`src/rtl/fetch_unit.sv`:
```
`timescale 1ns/1ps
// fetch_unit: instruction fetch front end.
//   Issues pipelined reads to instruction memory (up to MaxOutstanding in
//   flight). Returned words are queued with their PCs in a 2**DepthLog2
//   entry queue. A redirect flushes the queue in the same cycle, and responses
//   still in flight are discarded as they return.
// Ports:
//   clk_i, rst_ni                 clock, async active-low reset
//   instmem_valid_o/ready_i/addr_o  read request handshake
//   instmem_rvalid_i/rdata_i      in-order read responses
//   redirect_valid_i/pc_i         taken branch/jump target
//   inst_valid_o/ready_i/pc_o/data_o  {pc, instr} to decode
module fetch_unit #(
  parameter int unsigned     Xlen           = 32,
  parameter int unsigned     Ilen           = 32,
  parameter int unsigned     DepthLog2      = 2,
  parameter int unsigned     MaxOutstanding = 2,
  parameter logic [Xlen-1:0] ResetPc        = '0
) (
  input  logic            clk_i,
  input  logic            rst_ni,
  input  logic            instmem_ready_i,
  output logic            instmem_valid_o,
  output logic [Xlen-1:0] instmem_addr_o,
  input  logic [Ilen-1:0] instmem_rdata_i,
  input  logic            instmem_rvalid_i,
  input  logic            redirect_valid_i,
  input  logic [Xlen-1:0] redirect_pc_i,
  output logic            inst_valid_o,
  output logic [Xlen-1:0] inst_pc_o,
  output logic [Ilen-1:0] inst_data_o,
  input  logic            inst_ready_i
);
  localparam int unsigned Depth = 2**DepthLog2;
  localparam int unsigned CW    = $clog2(MaxOutstanding + 1);
  localparam int unsigned TW    = (MaxOutstanding > 1) ? $clog2(MaxOutstanding) : 1;
  localparam int unsigned QCW   = DepthLog2 + 1;
  localparam int unsigned SW    = DepthLog2 + 2;

  logic [Xlen-1:0]      fetch_pc_q, fetch_pc_d;
  // inflight counts every accepted read not yet returned; drop is the
  // subset of those that belong to a flushed stream.
  logic [CW-1:0]        inflight_q, inflight_d;
  logic [CW-1:0]        drop_q, drop_d;
  logic [TW-1:0]        trk_wr_q, trk_wr_d, trk_rd_q, trk_rd_d;
  logic [DepthLog2-1:0] q_wr_q, q_wr_d, q_rd_q, q_rd_d;
  logic [QCW-1:0]       q_cnt_q, q_cnt_d;

  logic [Xlen-1:0] trk_pc_q [MaxOutstanding];
  logic [Xlen-1:0] q_pc_q   [Depth];
  logic [Ilen-1:0] q_data_q [Depth];

  logic [Xlen-1:0] redirect_addr;
  logic            credit, accept, push, pop;

  function automatic logic [TW-1:0] trk_inc(input logic [TW-1:0] p);
    return (p == TW'(MaxOutstanding - 1)) ? '0 : p + TW'(1);
  endfunction

  assign redirect_addr = redirect_pc_i & ~Xlen'(3);

  // Reserving a queue slot for every read in flight (stale ones included)
  // means a response can always be enqueued without backpressure.
  assign credit = (({{(SW-CW){1'b0}}, inflight_q} + {1'b0, q_cnt_q}) < SW'(Depth))
               && (inflight_q < CW'(MaxOutstanding));

  assign instmem_valid_o = credit & rst_ni;
  assign instmem_addr_o  = redirect_valid_i ? redirect_addr : fetch_pc_q;
  assign accept          = instmem_valid_o & instmem_ready_i;
  // A response arriving alongside a redirect belongs to the old stream.
  assign push            = instmem_rvalid_i & (drop_q == '0) & ~redirect_valid_i;
  assign pop             = inst_valid_o & inst_ready_i & ~redirect_valid_i;

  assign inst_valid_o = (q_cnt_q != '0);
  assign inst_pc_o    = q_pc_q[q_rd_q];
  assign inst_data_o  = q_data_q[q_rd_q];

  always_comb begin
    fetch_pc_d = fetch_pc_q;
    if (accept)                fetch_pc_d = instmem_addr_o + Xlen'(4);
    else if (redirect_valid_i) fetch_pc_d = redirect_addr;

    inflight_d = inflight_q + CW'(accept) - CW'(instmem_rvalid_i);
    trk_wr_d   = accept           ? trk_inc(trk_wr_q) : trk_wr_q;
    trk_rd_d   = instmem_rvalid_i ? trk_inc(trk_rd_q) : trk_rd_q;

    drop_d = drop_q;
    // Everything outstanding before the redirect becomes stale, minus the
    // one response retiring right now.
    if (redirect_valid_i)
      drop_d = inflight_q - CW'(instmem_rvalid_i);
    else if (instmem_rvalid_i && (drop_q != '0))
      drop_d = drop_q - CW'(1);

    q_wr_d  = push ? q_wr_q + DepthLog2'(1) : q_wr_q;
    q_rd_d  = pop  ? q_rd_q + DepthLog2'(1) : q_rd_q;
    q_cnt_d = q_cnt_q + QCW'(push) - QCW'(pop);
    if (redirect_valid_i) begin
      q_wr_d  = '0;
      q_rd_d  = '0;
      q_cnt_d = '0;
    end
  end

  always_ff @(posedge clk_i or negedge rst_ni) begin
    if (!rst_ni) begin
      fetch_pc_q <= ResetPc;
      inflight_q <= '0;
      drop_q     <= '0;
      trk_wr_q   <= '0;
      trk_rd_q   <= '0;
      q_wr_q     <= '0;
      q_rd_q     <= '0;
      q_cnt_q    <= '0;
    end else begin
      fetch_pc_q <= fetch_pc_d;
      inflight_q <= inflight_d;
      drop_q     <= drop_d;
      trk_wr_q   <= trk_wr_d;
      trk_rd_q   <= trk_rd_d;
      q_wr_q     <= q_wr_d;
      q_rd_q     <= q_rd_d;
      q_cnt_q    <= q_cnt_d;
    end
  end

  // Storage needs no reset: occupancy is tracked by the pointers above.
  always_ff @(posedge clk_i) begin
    if (accept) trk_pc_q[trk_wr_q] <= instmem_addr_o;
    if (push) begin
      q_pc_q[q_wr_q]   <= trk_pc_q[trk_rd_q];
      q_data_q[q_wr_q] <= instmem_rdata_i;
    end
  end

  a_rvalid_tracked: assert property (@(posedge clk_i) disable iff (!rst_ni)
    instmem_rvalid_i |-> (inflight_q != '0));
  a_no_overflow: assert property (@(posedge clk_i) disable iff (!rst_ni)
    (push && !pop) |-> (q_cnt_q != QCW'(Depth)));
endmodule
```
`config.mk`:
```
export PLATFORM = asap7
export DESIGN_NAME = fetch_unit
export DESIGN_NICKNAME = d
export VERILOG_FILES = /design/src/rtl/fetch_unit.sv
export SDC_FILE = /design/constraint.sdc
export NUM_CORES = 1
export LEC_CHECK = 0
export BUFFER_PORTS_ARGS = -buffer_cell BUFx4_ASAP7_75t_R
export CAP_MARGIN = 25
export CORE_MARGIN = 1
export CORE_UTILIZATION = 40
export CORNER = WC
export CTS_BUF_LIST = BUFx2_ASAP7_75t_R BUFx4_ASAP7_75t_R BUFx8_ASAP7_75t_R
export DETAILED_ROUTE_END_ITERATION = 12
export PLACE_DENSITY = 0.59
export SETUP_SLACK_MARGIN = 5.0
export SYNTH_ARGS = -nofsm -noshare
export SYNTH_HDL_FRONTEND = slang
export SYNTH_SLANG_ARGS = --single-unit
```
`constraint.sdc`:
```
# times in ps, capacitances in fF
create_clock -name clk_i -period 1477 [get_ports clk_i]
set_clock_uncertainty 15 [all_clocks]
set_input_delay 73.85 -clock clk_i [delete_from_list [all_inputs] [get_ports clk_i]]
set_output_delay 73.85 -clock clk_i [all_outputs]
set_load 3 [all_outputs]
```
==> metrics.csv, run 1 <==
metric,value,unit
grt_pass1_vias,15120,
synthToLayoutAreaGrowth,12.09,%
drive_above_1_share,28.13,%
p_leak,3239,nW
yosysWarnings,1,
root_buffer,BUFx8,
start_util,40.43,%
wirelength_m2,2147,um
routedWlPerCell,2.140,um
design.core.area,607.7,um^2
drv_slew,0,
wirelength,4955,um
finalCriticalPeriod,808.4,ps
yosysTopAreaCellShare,37.98,%
end_kind,primary output,
ios,168,
rows,91,
stdcell_count,2315,
port_buffers,165,
holdWs,11.15,ps
dpl-instance-area,259.9,um^2
ant_nets,0,
groute.usage.overall,8.307,%
overflow,0,
htree_levels,2,
nNetsFinal,2165,
clk_pin_slew,23,ps
syn_area,245.7,um^2
p_per_area,3990,mW/mm^2
clock_latency,124,ps
crit_fanout,54,
fin_crit_sh,54.73,%
cts_sinks,365,
top_layer,M5,
die_area,717.3,um^2
drc,0,
worstPathRequired,1388,ps
slew_headroom,15.33,%
multi_input_comb_area,115.8,um^2
run_status,"finished, final reports clean",
finalInstanceArea,275.4,um^2
yosys.cell_types.count,34,
antenna_cells,0,
vias,16130,
mostFrequentLayoutCells,"AO21x1 (446), DFFHQNx1 (320), NOR2x1 (295), INVx1 (172), BUFx4 (165)",
wl_m3,2257,um
netlist_top_cells_area,"DFFHQNx1 (38%), AO21x1 (16%), NOR2x1 (11%), DFFASRHQNx1 (6.9%), NAND2x1 (5.0%)",
cp-start-kind,flip-flop,
tightest_slew,270.9,ps
final_util,45.32,%
final_common_cell,AO21x1,
place_congestion,0.5377,
critical_path_class,reg2out,
synthCells,1931,
drtPass1Iterations,3,
regArea,110.4,um^2
cts_tree,done,
hold_viol_final,0,
placedCellCount,2187,
worstPathArrival,720,ps
rsz0062_at_grt,no,
postCtsSetupBuffers,0,
first_iter_violations,306,
grt_pass1_wl,7737,um
yosysSeqAreaShare,44.93,%
cts.path.max_buffers,3,
setup_viol_count_final,0,
grt_start_max_net_pins,79,
setup-tns-final,0,ps
vdd_ir_drop_max,0.001304,V
wl_m4,406,um
cts_buffers,47,
yosysTopAreaCell,DFFHQNx1,
via_per_inst,6.969,
avgSynthCellArea,0.1272,um^2
drv_cap,0,
fp.dieH,26.78,um
yosys_register_bits,365,
dp_hpwl,3047,um
fill_cells,3052,
hold_path_class,in2reg,
max_freq,1237,MHz
die_w,26.78,um
==> registers in the layout (all words and copies together), names as in the netlist <==
| name | count |
|---|---|
| drop_q | 2 |
| fetch_pc_q | 32 |
| inflight_q | 2 |
| q_cnt_q | 3 |
| q_data_q | 128 |
| q_pc_q | 128 |
| q_rd_q | 2 |
| q_wr_q | 2 |
| trk_pc_q | 64 |
| trk_rd_q | 1 |
| trk_wr_q | 1 |
==> layout make-up <==
cell class | instances | share of cell area (%)
tap | 182 | 1.927
multi-input combinational | 1237 | 42.06
clock buffer | 72 | 4.167
inverter | 174 | 2.785
sequential | 365 | 40.08
tie | 45 | 0.7147
timing repair buffer | 224 | 7.862
clock inverter | 16 | 0.4024
==> stage by stage <==
stage / total power, mW / worst slack, ps
2_1_floorplan: 0.8015 / 952.5
5_1_grt: 1.141 / 633.9
6_report: 1.099 / 668.6
3_5_place_dp: 0.9045 / 731.5
4_1_cts: 1.106 / 666.8
3_3_place_gp: 0.9000 / 734.2
==> cell families (layout without fill, tap and decap cells) <==
| group | count (synthesis) | after routing | share of synthesized area (%) |
|---|---|---|---|
| compound gates | 598 | 598 | 22.66 |
| xor+xnor | 39 | 39 | 2.576 |
| fa+ha+maj | 1 | 1 | 0.08309 |
| buf+inv | 328 | 486 | 7.905 |
| flops | 365 | 365 | 44.93 |
| other cells | 1 | 45 | 0.01780 |
| simple gates | 599 | 599 | 21.83 |
==> where the power goes <==
group | switching (mW) | internal [mW]
Sequential | 0.0522 | 0.382
Clock | 0.0858 | 0.117
Combinational | 0.212 | 0.246
==> timing repair <==
item | CTS | global route
endpoints found under the setup margin | 0 | 0
hold buffers | 39 | 1
resized for setup | 0 | 0
endpoints found under the hold margin | 160 | 1
==> worst paths after layout <==
path / slack [ps] / endpoint / start / cells past startpoint
setup / recovery: 669 / inst_data_o[31] / q_rd_q[0]$_DFFE_PN0P_ / 6
hold / removal: 11 / q_data_q[0][28]$_DFFE_PP_ / instmem_rdata_i[28] / 3
setup reg to reg: 794 / q_data_q[1][8]$_DFFE_PP_ / drop_q[0]$_DFFE_PN0P_ / 8
hold reg to reg: 70 / fetch_pc_q[1]$_DFF_PN0_ / fetch_pc_q[1]$_DFF_PN0_ / 1
max in group asynchronous: 1362 / fetch_pc_q[6]$_DFF_PN0_ / rst_ni / 3
min in group asynchronous: 28 / fetch_pc_q[1]$_DFF_PN0_ / rst_ni / 3
==> layer usage <==
metal / vias up / track usage [%]
M7: - / 0
M1: 6533 / -
M6: 0 / 0
M2: 8804 / 20.11
M3: 668 / 16.27
M4: 129 / 2.324
M5: 0 / 1.908
==> worst max-delay path, stage by stage (launching register included) <==
cell	delay (ps)
DFFASRHQNx1	124
BUFx3	132
BUFx3	132
NAND2x1	27
OA211x2	62
AO21x1	39
BUFx4	46
==> cell usage after synthesis, drive strengths merged <==
cell type	number
AND2	100
AND3	21
AND4	23
AND5	4
AO21	447
AO22	1
AO32	3
AOI21	2
BUF	154
DFFASRHQN	45
DFFHQN	320
FA	1
INV	174
NAND2	141
NAND3	2
NOR2	295
OA21	74
OA211	65
OAI21	6
OR2	6
OR3	5
OR4	2
TIEHI	1
XNOR2	16
XOR2	23
No activity file was read; power rests on OpenSTA's default activity.
==> inputs of run 2 (changes only) <==
Settings changed: ABC_AREA set to 1.
Clock period 1477 ps to 795 ps, I/O delays scaled along.
==> run 2 against run 1 <==
  * Clock power rose by 81%
  * Synthesized cell count down 3.6%
  * Total power rose by 79%
  * First-iteration DRC count increased by 3.6%
  * Critical path depth did not move
  * Worst hold slack lost 3.0 ps
  * Setup slack got worse by 600 ps
  * Cell count increased by 2.3%
  * Clock-buffer cell count increased by 5
  * Sequential share of layout area fell by 1.0 points
  * Critical path type unchanged
  * Largest power group is now sequential cells
  * Highest routed layer unchanged
==> metrics.csv, run 2 <==
metric,value,unit,change
synth_commonest_cells,"AO21x1 (617), NOR2x1 (370), DFFHQNx1 (320), NAND2x1 (114), BUFx2 (108)",,
synthCells,1862,,-3.6%
yosysTopAreaCell,DFFHQNx1,,
avgSynthCellArea,0.1313,um^2,+3.2%
cts_buffers,47,,unchanged
nNetsFinal,2221,,+2.6%
setup-tns-final,0,ps,unchanged
vdd_ir_drop_max,0.002062,V,+58%
ios,168,,unchanged
drtPass1Iterations,4,,+1
synthToLayoutAreaGrowth,15.65,%,
drv_cap,0,,unchanged
fill_cells,3060,,+0.26%
slew_headroom,24.36,%,+9.0 points
worstPathArrival,669,ps,-51 ps
hold_viol_final,0,,unchanged
netlist_top_cells_area,"DFFHQNx1 (38%), AO21x1 (22%), NOR2x1 (13%), DFFASRHQNx1 (7.0%), NAND2x1 (4.1%)",,
yosys.cell_types.count,34,,unchanged
tightest_slew,242.0,ps,-28.89 ps
synth-async-reset-ratio,12.33,%,unchanged
p_leak,3253,nW,+0.42%
start_util,40.32,%,-0.11 points
clock_latency,123,ps,about the same
synth_comb_area_leader,compound AO/OA/AOI/OAI gates,,
critical_path_class,reg2out,,
cts_tree,done,,
crit_fanout,60,,+11%
cts.path.max_buffers,3,,unchanged
cp-start-kind,flip-flop,,
r2r-start,q_cnt_q[0]$_DFF_PN0_,,
yosys.area_share.adder,0.08350,%,+0.00041 points
worstPathRequired,740,ps,-648 ps
die_area,714.0,um^2,-0.46%
rsz0062_at_grt,no,,
grt_pass1_vias,15540,,+2.8%
yosysTopAreaCellShare,38.17,%,+0.19 points
hold_path_class,in2reg,,
place_congestion,0.5379,,about the same
yosysWarnings,1,,unchanged
multi_input_comb_area,119.4,um^2,+3.0%
dp_hpwl,3250,um,+6.7%
mostFrequentLayoutCells,"AO21x1 (617), NOR2x1 (370), DFFHQNx1 (320), BUFx4 (166), BUFx2 (160)",,
run_status,"finished, final reports clean",,
yosysMostFrequentCell,AO21x1,,
yosys.area_share.simple,22.68,%,+0.84 points
finalInstanceArea,282.7,um^2,+2.7%
grt_start_max_net_pins,83,,+5.1%
stdcell_count,2368,,+2.3%
drc,0,,unchanged
synth_xor_area_share,1.932,%,-0.64 points
ant_nets,0,,unchanged
report.power.total,1.968,mW,+79%
yosysSeqAreaShare,45.15,%,+0.22 points
drv_slew,0,,unchanged
port_buffers,165,,unchanged
grt_pass1_wl,8048,um,+4.0%
end_kind,primary output,,
syn_area,244.5,um^2,-0.49%
synth_compound_area_share,24.13,%,+1.5 points
clk_pin_slew,23,ps,about the same
p_per_area,6960,mW/mm^2,+74%
yosys_register_bits,365,,unchanged
top_regs,"q_data_q x128, q_pc_q x128, trk_pc_q x64",,
finalCriticalPeriod,723.4,ps,
worstSetupStartpoint,q_rd_q[0]$_DFFE_PN0P_,,
drive_above_1_share,22.78,%,-5.3 points
overflow,0,,unchanged
placedCellCount,2149,,-1.7%
groute.usage.overall,8.649,%,+0.34 points
routedWlPerCell,2.179,um,+1.8%
post_cts_resized,0,,unchanged
setup_viol_count_final,0,,unchanged
antenna_cells,0,,unchanged
fin_crit_sh,90.99,%,
first_iter_violations,317,,+3.6%
die_w,26.72,um,-0.23%
wirelength,5160,um,+4.1%
htree_levels,2,,unchanged
root_buffer,BUFx8,,
final_common_cell,AO21x1,,
max_freq,1382,MHz,
dpl-instance-area,260.9,um^2,+0.37%
vias,16630,,+3.1%
fp.dieH,26.72,um,-0.23%
rows,91,,unchanged
ys.flop_type,DFFHQNx1,,
cts_sinks,365,,unchanged
design.core.area,606.3,um^2,-0.22%
via_per_inst,7.022,,+0.75%
regArea,110.4,um^2,unchanged
r2r_slack,240,ps,-554 ps
min_from,redirect_pc_i[28],,
run 2: cell count changes after synthesis, sizes merged, moves of 8 or more:
cell   before  now
OA21       74    5
NOR3        0    8
OA211      65    0
BUF       154  136
OAI21       6   32
INV       174   76
NAND3       2   19
AND4       23    1
AO21      447  617
AND3       21   38
NAND2     141  129
AND2      100   20
NOR2      295  375
run 2: timing repair:
action,4_1_cts,5_1_grt
hold endpoints to repair,207,37
endpoints found under the setup margin,0,0
hold buffers,120,14
setup buffers,0,0
run 2: critical path, stage by stage, from the launching register on:
cell,delay [ps]
DFFASRHQNx1,168
INVx4,118
BUFx6f,90
AO21x1,50
AO21x1,36
NAND2x1,22
BUFx4,43
run 2: cell type report:
| cell class | count | share of cell area (%) |
|---|---|---|
| clock inverters | 8 | 0.1908 |
| tie cells | 45 | 0.6962 |
| clock buffers | 77 | 4.090 |
| inverters | 76 | 1.243 |
| repair buffers | 331 | 10.65 |
| multi-input cells | 1284 | 42.22 |
| well taps | 182 | 1.877 |
| flip-flops and latches | 365 | 39.04 |
run 2: final timing paths:
path / cells past startpoint / endpoint
max: 6 / inst_data_o[2]
min: 6 / fetch_pc_q[28]$_DFF_PN0_
max reg2reg: 8 / fetch_pc_q[26]$_DFF_PN0_
min reg2reg: 1 / fetch_pc_q[1]$_DFF_PN0_
max in group asynchronous: 4 / fetch_pc_q[16]$_DFF_PN0_
min in group asynchronous: 4 / fetch_pc_q[2]$_DFF_PN0_
run 2: power breakdown:
group          internal [mW]  switching (mW)
logic                  0.417           0.380
registers              0.702          0.0990
clock network          0.213           0.153
total                   1.33           0.632
run 2: per-stage QoR:
stage	utilization (%)	setup slack (ps)	hold WS (ps)
detailed placement	43.02	161.9	49.56
floorplan	-	304.0	-3.498
global placement	43.02	166.6	49.96
global route	46.63	37.70	0.3687
finish	46.63	71.62	8.129
CTS	46.46	67.67	0.05146
run 2: cell families after synthesis:
group,Yosys count
flip-flops,365
XOR/XNOR,29
buffers and inverters,212
other,1
adder cells (fa/ha/maj),1
AND/OR/NAND/NOR,594
AO/OA/AOI/OAI,660
run 2: layer usage:
layer	wire length (um)	share of wire (%)	track usage, %	vias up
M6	0	0	0	0
M5	114	2.2	1.635	0
M2	2239	43	21.29	9132
M7	0	0	0	-
M3	2383	46	16.89	708
M1	-	-	-	6657
M4	421	8.2	2.526	130
==> inputs of run 3 (changes only) <==
==> constraint.sdc (replaced) <==
# times in ps, capacitances in fF
create_clock -name clk_i -period 870 [get_ports clk_i]
set_clock_uncertainty 15 [all_clocks]
set_input_delay 43.5 -clock clk_i [delete_from_list [all_inputs] [get_ports clk_i]]
set_output_delay 43.5 -clock clk_i [all_outputs]
set_load 10 [all_outputs]
==> run 3 against run 2 <==
  * Wire length decreased by 1.0%
  * Worst hold slack improved by 1.6 ps
  * Clock-buffer cell count decreased by 6
==> metrics.csv, run 3 (synthesized netlist as in run 2, its figures left out) <==
metric,value,unit,change
postCtsSetupBuffers,0,,unchanged
fill_cells,2989,,-2.3%
tightest_slew,250.2,ps,+8.181 ps
slew_headroom,21.81,%,-2.6 points
start_util,40.32,%,unchanged
htree_levels,2,,unchanged
ios,168,,unchanged
hold_viol_final,0,,unchanged
worstPathArrival,607,ps,-61 ps
antenna_cells,0,,unchanged
cts.path.max_buffers,3,,unchanged
grt_pass1_wl,7917,um,-1.6%
hold_path_class,in2reg,,
cts_sinks,365,,unchanged
design.core.area,606.3,um^2,unchanged
fp.dieH,26.72,um,unchanged
top_regs,"q_data_q x128, q_pc_q x128, trk_pc_q x64",,
vias,16500,,-0.74%
grt_start_max_net_pins,80,,-3.6%
end_kind,primary output,,
overflow,0,,unchanged
drtPass1Iterations,4,,unchanged
r2r-start,drop_q[0]$_DFFE_PN0P_,,
groute.usage.overall,8.542,%,-0.11 points
clk_pin_slew,22,ps,about the same
synthToLayoutAreaGrowth,15.19,%,
drv_slew,0,,unchanged
post_cts_resized,0,,unchanged
wirelength,5107,um,-1.0%
drc,0,,unchanged
dp_hpwl,3198,um,-1.6%
p_per_area,6974,mW/mm^2,+0.20%
worstPathRequired,812,ps,+71 ps
worstHoldPathCells,4,,-2
root_buffer,BUFx8,,
path_common_cell,AO21x1,,
clock_latency,125,ps,+3 ps
fin_crit_sh,76.53,%,
drive_above_1_share,22.21,%,-0.57 points
p_leak,3225,nW,-0.85%
path_cells,"INVx4, BUFx6f, AO21x1, AO21x1, NAND2x1, BUFx4",,
port_buffers,165,,unchanged
via_per_inst,7.017,,about the same
final_common_cell,AO21x1,,
pre_cts_ws,256.6,ps,+94.74 ps
max_freq,1502,MHz,
setup-tns-final,0,ps,unchanged
run_status,"finished, final reports clean",,
rows,91,,unchanged
finalCriticalPeriod,665.8,ps,
setup_viol_count_final,0,,unchanged
worstSetupStartpoint,q_rd_q[0]$_DFFE_PN0P_,,
critical_path_class,reg2out,,
crit_fanout,68,,+13%
slowest_delay,114,ps,-54 ps
grt_pass1_vias,15340,,-1.3%
vdd_ir_drop_max,0.002317,V,+12%
first_iter_violations,338,,+6.6%
nNetsFinal,2207,,-0.63%
r2r_cells,7,,-1
ant_nets,0,,unchanged
slowest_stage,DFFASRHQNx1,,
routedWlPerCell,2.171,um,-0.35%
rsz0062_at_grt,no,,
cts_tree,done,,
mostFrequentLayoutCells,"AO21x1 (617), NOR2x1 (370), DFFHQNx1 (320), BUFx4 (165), BUFx2 (143)",,
cp-start-kind,flip-flop,,
place_congestion,0.5378,,about the same
die_w,26.72,um,unchanged
die_area,714.0,um^2,unchanged
cts_buffers,47,,unchanged
setup_ws,204.2,ps,+132.5 ps
min_from,instmem_rdata_i[27],,
drv_cap,0,,unchanged
[run 3: cell count changes in the layout (fill, tap and decap cells not counted), sizes merged]
| cell | before | now |
|---|---|---|
| INV | 84 | 88 |
| BUF | 408 | 388 |
[run 3: layout make-up]
type                    instances  area [um^2]  share of cell area (%)
clock inverters                12       0.9040                  0.3210
repair buffers                317        28.78                   10.22
inverters                      76        3.514                   1.248
multi-input cells            1284        119.4                   42.38
tie cells                      45        1.968                  0.6990
clock buffers                  71        11.40                   4.049
flip-flops and latches        365        110.4                   39.19
well taps                     182        5.307                   1.885
[run 3: power by group]
group	internal [mW]	leakage (nW)	switching (mW)
registers	0.641	1110	0.0880
logic	0.380	1890	0.511
clock network	0.198	224	0.143
total	1.22	3230	0.742
[run 3: stage by stage]
step	instance area, um^2	hold WS, ps	cells	utilization [%]	power, mW
4_1_cts	280.3	0.06742	2334	46.23	1.975
3_3_place_gp	260.3	45.11	2145	42.92	1.625
2_1_floorplan	246.4	0.2522	1906	-	1.462
6_report	281.6	9.681	2352	46.44	1.964
3_5_place_dp	260.3	44.62	2145	42.92	1.631
5_1_grt	281.6	0.04401	2352	46.44	2.031
[run 3: layer usage]
metal	up-vias	wire, um	GRT usage (%)
M7	-	0	0
M1	6628	-	-
M5	0	117	1.499
M2	9064	2199	21.12
M4	136	409	2.482
M3	676	2380	16.68
M6	0	0	0
[run 3: final timing paths]
kind                                             end  slack (ps)
setup reg to reg            q_data_q[1][9]$_DFFE_PP_         322
setup / recovery                     inst_data_o[25]         204
hold reg to reg              fetch_pc_q[1]$_DFF_PN0_          72
max in group asynchronous       trk_wr_q$_DFFE_PN0P_         725
min in group asynchronous   fetch_pc_q[10]$_DFF_PN0_          19
hold / removal             q_data_q[0][27]$_DFFE_PP_          10
[run 3: worst max-delay path, delay by kind of cell (launching register included)]
family,cells,cell delay (ps)
compound gates,2,74
buf+inv,3,255
flops,1,114
simple gates,1,16
[run 3: timing repair]
item                                    4_1_cts  5_1_grt
endpoints found under the setup margin        0        0
endpoints found under the hold margin       197       55
hold buffers                                106       18
